===== src/rtl/sd_card_arbiter_pkg.sv =====
// rtl/sd_card_arbiter_pkg.sv - shared types and constants for the sd_card arbiter
package sd_card_arbiter_pkg;

  localparam int SD_ADDR_WIDTH = 24;

  typedef enum logic [1:0] {
    ST_IDLE  = 2'd0,
    ST_ISSUE = 2'd1,
    ST_WAIT  = 2'd2,
    ST_DONE  = 2'd3
  } arb_state_t;

  // Round-robin pick: on a tie the port not granted last wins, else the lone requester.
  function automatic logic pick_port(input logic req0, input logic req1, input logic last_grant);
    return (req0 && req1) ? ~last_grant : req1;
  endfunction

endpackage


===== src/rtl/sd_card_arbiter.sv =====
// rtl/sd_card_arbiter.sv - two-port round-robin byte reader in front of one sd_card page cache
module sd_card_arbiter
  import sd_card_arbiter_pkg::*;
#(
  parameter int                       SETTLE_CYCLES  = 2,
  parameter logic [SD_ADDR_WIDTH-1:0] TIMEOUT_CYCLES = 24'hFFFFFF
) (
  input  logic                     clk,
  input  logic                     reset,
  input  logic                     req0,
  input  logic [SD_ADDR_WIDTH-1:0] addr0,
  output logic                     ack0,
  input  logic                     req1,
  input  logic [SD_ADDR_WIDTH-1:0] addr1,
  output logic                     ack1,
  output logic [7:0]               rdata,
  output logic [SD_ADDR_WIDTH-1:0] sd_address,
  output logic                     sd_enable,
  input  logic [7:0]               sd_data_in,
  input  logic                     sd_busy,
  output logic                     timeout_err,
  output logic [15:0]              miss_count
);

  localparam logic [SD_ADDR_WIDTH-1:0] SETTLE_LAST  = SD_ADDR_WIDTH'(SETTLE_CYCLES - 1);
  localparam logic [SD_ADDR_WIDTH-1:0] TIMEOUT_LAST = TIMEOUT_CYCLES - 1'b1;

  arb_state_t               state_q, state_d;
  logic [SD_ADDR_WIDTH-1:0] timer_q;
  logic                     grant_q;
  logic                     last_grant_q;
  logic                     missed_q;
  logic                     pick;

  assign pick = pick_port(req0, req1, last_grant_q);

  always_ff @(posedge clk or negedge reset) begin
    if (!reset) state_q <= ST_IDLE;
    else        state_q <= state_d;
  end

  always_comb begin
    state_d = state_q;
    case (state_q)
      ST_IDLE:  if (req0 || req1) state_d = ST_ISSUE;
      ST_ISSUE: if (timer_q == SETTLE_LAST) state_d = ST_WAIT;
      ST_WAIT:  if (!sd_busy || timer_q == TIMEOUT_LAST) state_d = ST_DONE;
      ST_DONE:  state_d = ST_IDLE;
      default:  state_d = ST_IDLE;
    endcase
  end

  // One timer serves as settle counter in ISSUE and timeout timer in WAIT.
  always_ff @(posedge clk or negedge reset) begin
    if (!reset) begin
      timer_q      <= '0;
      grant_q      <= 1'b0;
      last_grant_q <= 1'b1;
      missed_q     <= 1'b0;
      sd_address   <= '0;
      sd_enable    <= 1'b0;
      ack0         <= 1'b0;
      ack1         <= 1'b0;
      rdata        <= 8'h00;
      timeout_err  <= 1'b0;
      miss_count   <= 16'h0000;
    end else begin
      ack0 <= 1'b0;
      ack1 <= 1'b0;
      case (state_q)
        ST_IDLE: begin
          if (req0 || req1) begin
            sd_address   <= pick ? addr1 : addr0;
            sd_enable    <= 1'b1;
            timer_q      <= '0;
            grant_q      <= pick;
            last_grant_q <= pick;
            missed_q     <= 1'b0;
          end
        end
        ST_ISSUE: begin
          timer_q <= (timer_q == SETTLE_LAST) ? '0 : timer_q + 1'b1;
        end
        ST_WAIT: begin
          if (!sd_busy) begin
            rdata <= sd_data_in;
            ack0  <= ~grant_q;
            ack1  <= grant_q;
          end else begin
            if (timer_q == '0) missed_q <= 1'b1;
            if (timer_q == TIMEOUT_LAST) begin
              rdata       <= 8'hFF;
              ack0        <= ~grant_q;
              ack1        <= grant_q;
              timeout_err <= 1'b1;
            end else begin
              timer_q <= timer_q + 1'b1;
            end
          end
        end
        ST_DONE: begin
          sd_enable <= 1'b0;
          if (missed_q && miss_count != 16'hFFFF) miss_count <= miss_count + 1'b1;
        end
        default: ;
      endcase
    end
  end

endmodule


===== config.mk =====
export PLATFORM = ihp-sg13g2
export DESIGN_NAME = sd_card_arbiter
export DESIGN_NICKNAME = d
export VERILOG_FILES = /design/src/rtl/sd_card_arbiter_pkg.sv /design/src/rtl/sd_card_arbiter.sv
export SDC_FILE = /design/constraint.sdc
export NUM_CORES = 1
export LEC_CHECK = 0
export BUFFER_PORTS_ARGS = -buffer_cell sg13g2_buf_2
export CAP_MARGIN = 20
export CORE_ASPECT_RATIO = 0.5
export CORE_UTILIZATION = 54
export DETAILED_ROUTE_END_ITERATION = 8
export PLACE_DENSITY = 0.82
export SYNTH_ARGS = -nofsm -noshare
export SYNTH_HDL_FRONTEND = slang
export SYNTH_SLANG_ARGS = --single-unit

===== constraint.sdc =====
create_clock -name clk -period 2.1 [get_ports clk]
set_clock_uncertainty 0.15 [all_clocks]
set_input_delay 0.105 -clock clk [delete_from_list [all_inputs] [get_ports clk]]
set_output_delay 0.105 -clock clk [all_outputs]
set_load 0.1 [all_outputs]

==> flow_metrics.py <==
metrics = {
    "synth": {
        "syn_avg_cell_area_um2": 17.0,
        "ys.warnings.count": 1,
        "syn_nets": 498,
        "netlist_area_um2": 7420,
        "yosysUniqueCellTypes": 32,
        "seq_area_frac_synth_pct": 53.5,
        "ys_ff_latch": 81,
        "syn_inst": 437,
    },
    "clocking": {
        "clk_pin_slew_ns": 0.03,
        "cts_tree": "done",
        "clock_sinks": 81,
        "htree_levels": 4,
        "cts.path.max_buffers": 2,
        "clk_latency_ns": 0.30,
        "cts_root_buffer": "buf_8",
        "cts_made_buffers": 17,
    },
    "sta": {
        "drv_slew": 0,
        "hold_violations": 0,
        "setup_violations": 0,
        "rsz0062_at_grt": "no",
        "tightest_slew_ns": 0.423,
        "whs_ns": 0.0736,
        "drv_fanout": 1,
        "fin_tns_setup_ns": 0,
        "fmax_mhz": 485,
        "period_minus_slack_ns": 2.06,
        "fin_crit_sh_pct": 98.1,
        "maxSlewHeadroom_pct": 83.1,
    },
    "worst_setup_path": {
        "endpoint": "rdata[7]",
        "startpoint": "timer_q[12]",
        "slowest_stage": "dlygate4sd3_1",
        "rr_worst_depth": 7,
        "criticalPathCategory": "reg -> reg",
        "critPathMaxFanout": 7,
        "path_depth": 7,
        "crit_family": "simple AND/OR/NAND/NOR gates",
        "reg2reg_slack_ns": 0.04,
        "critical-path-max-stage-delay_ns": 0.39,
        "arrival_ns": 2.09,
        "path_cells": "nand4_1 -> or4_1 -> o21ai_1 -> nand2_2 -> buf_1 -> a22oi_1 -> dlygate4sd3_1",
        "critPathBufInv": 2,
        "crit_required_ns": 2.13,
        "end_kind": "register",
        "r2r-end": "rdata[7]",
        "reg2reg_from": "timer_q[12]",
        "critPathLaunchType": "register",
    },
    "global_routing": {
        "overflow": 0,
        "metal2_usage_pct": 33.2,
        "grt_pass1_wl_um": 33200,
        "grt-busiest-layer": "Metal2",
        "grt_max_degree": 17,
        "antenna_found_initial": 0,
        "grt_use_total_pct": 12.3,
        "grt_pass1_vias": 4379,
        "gr-usage-metal3_pct": 16.3,
        "metal4_usage_pct": 1.81,
    },
    "finish": {
        "drive_gt1_share_pct": 21.9,
        "area_delta_synth_final_pct": 41.4,
        "seq_area_um2": 3970,
        "finalNetCount": 724,
        "multi_input_area_um2": 2990,
        "nFillCells": 387,
        "n_antenna_cell": 0,
        "final_area_um2": 10500,
    },
    "placed_design": {
        "io_buffers": 112,
        "gp_congestion": 0.436,
        "dpl-instance-area_um2": 8610,
        "hpwl_um": 12100,
    },
    "min_path": {
        "min_path_type": "in -> reg",
    },
    "route": {
        "remaining_drc_errors": 0,
        "first_pass_iters": 4,
        "viasPerCell": 6.80,
        "drt_iter0_drc": 361,
        "vias": 4595,
        "wl_per_cell_um": 32.0,
        "drt-total-wl_um": 21600,
        "antenna_left": 0,
    },
    "pwr": {
        "power_density_nw_per_um2": 390,
        "peakVddDrop_mv": 5.32,
        "total_power_w": 0.00410,
        "cellLeakagePower_nw": 283,
    },
    "die": {
        "start_util_pct": 56.6,
        "fp-row-count": 21,
        "die_h_um": 118,
        "dieArea_um2": 23700,
        "core_um2": 13100,
        "die_w_um": 201,
        "num_io_pins": 113,
        "tap_cells": 0,
    },
    "run": {
        "max_cap_viol_count": 0,
    },
    "status": {
        "outcome": "complete, but fails checks",
        "violations": "max-fanout violations",
    },
}
state kept, by name, indices dropped and copies added, names as in the netlist:
register      count
sd_enable         1
miss_count       16
sd_address       24
ack1              1
missed_q          1
grant_q           1
ack0              1
state_q           2
timer_q          24
rdata             8
last_grant_q      1
timeout_err       1
cell usage after synthesis:
cell,instances,area [µm²]
nand4_1,15,163
o21ai_1,51,463
nor2b_1,3,27.2
nor3_1,10,90.7
buf_4,4,58.1
buf_8,2,47.2
and4_1,3,43.5
a221oi_1,1,14.5
inv_1,50,272
xnor2_1,10,145
nand2_1,23,167
or3_1,5,63.5
or2_1,1,9.07
a21o_1,7,88.9
or4_1,2,29.0
nand2b_1,6,54.4
nor4_1,7,76.2
buf_2,2,18.1
a22oi_1,34,369
nand3_1,17,154
nor4_2,2,43.5
nor2b_2,1,12.7
a21oi_2,10,145
and3_1,3,38.1
a21oi_1,15,136
and2_1,15,136
nor2_1,28,203
mux2_1,14,254
buf_1,11,79.8
nand3b_1,3,38.1
dfrbpq_1,81,3970
xor2_1,1,14.5
stage by stage:
stage	setup slack, ns	util [%]	cells
2_1_floorplan	0.430	-	437
3_3_place_gp	0.389	65.7	577
3_5_place_dp	0.293	65.7	577
4_1_cts	0.0423	79.8	671
5_1_grt	0.000113	80.1	676
6_report	0.0398	80.1	676
worst reg2reg max path, stage delays in order (launching register included):
cell	delay, ns
dfrbpq_1	0.25
nand4_1	0.29
or4_1	0.26
o21ai_1	0.21
nand2_2	0.15
buf_1	0.15
a22oi_1	0.10
dlygate4sd3_1	0.39
cells in the final DEF (no fill, tap or decap):
master	instances
buf_1	48
mux2_1	14
a21o_1	7
buf_16	16
or4_1	2
and2_2	1
nor4_2	2
and3_1	3
nor3_1	10
nand2b_1	6
a21oi_1	15
nor2b_2	1
nand3b_1	3
nor2b_1	3
and4_1	3
a22oi_1	34
xnor2_1	10
buf_8	3
nor2_1	28
or2_1	1
dlygate4sd3_1	62
and2_1	14
nand2_1	22
a21oi_2	10
dfrbpq_1	81
nand3_1	17
buf_2	114
inv_1	65
xor2_1	1
nand4_1	15
a221oi_1	1
nor4_1	7
o21ai_1	51
or3_1	5
nand2_2	1
layout make-up:
cell class / count / share of cell area (%)
Timing Repair Buffer: 226 / 23.3
Clock inverter: 15 / 0.778
Sequential cell: 81 / 37.8
Clock buffer: 17 / 7.14
Multi-Input combinational cell: 287 / 28.4
Inverter: 50 / 2.59
layer usage:
layer	wire length, µm	share of wire [%]
Metal5	0	0
Metal2	11400	53
Metal3	7980	37
Metal4	2220	10
kinds of logic (layout without fill, tap and decap cells):
| logic type | after synthesis | in the layout | synth area share, % |
|---|---|---|---|
| AND/OR/NAND/NOR | 144 | 144 | 18.2 |
| AO/OA/AOI/OAI | 118 | 118 | 16.4 |
| flip-flops | 81 | 81 | 53.5 |
| buffers and inverters | 69 | 308 | 6.40 |
| multiplexers | 14 | 14 | 3.42 |
| XOR/XNOR | 11 | 11 | 2.15 |
report_power, final:
group,internal [W],total [W],switching [W]
registers,0.00207,0.00213,0.0000588
logic,0.000124,0.000237,0.000114
clock network,0.00116,0.00173,0.000568
repair_timing:
action	in CTS	in global routing
setup buffers	0	5
hold buffers	62	0
setup endpoints to repair	0	23
endpoints found under the hold margin	42	0
resized for setup	0	3
worst min path at each step:
| stage | end | start | depth (start not counted) |
|---|---|---|---|
| finish | state_q[0] | req0 | 5 |
| global route | state_q[0] | req0 | 5 |
| CTS | state_q[0] | req0 | 5 |
| detailed placement | rdata[2] | sd_data_in[2] | 3 |
| global placement | ack0 | grant_q | 1 |
| floorplan | ack0 | reset | 0 |
Power figures use the tool's default switching activity.
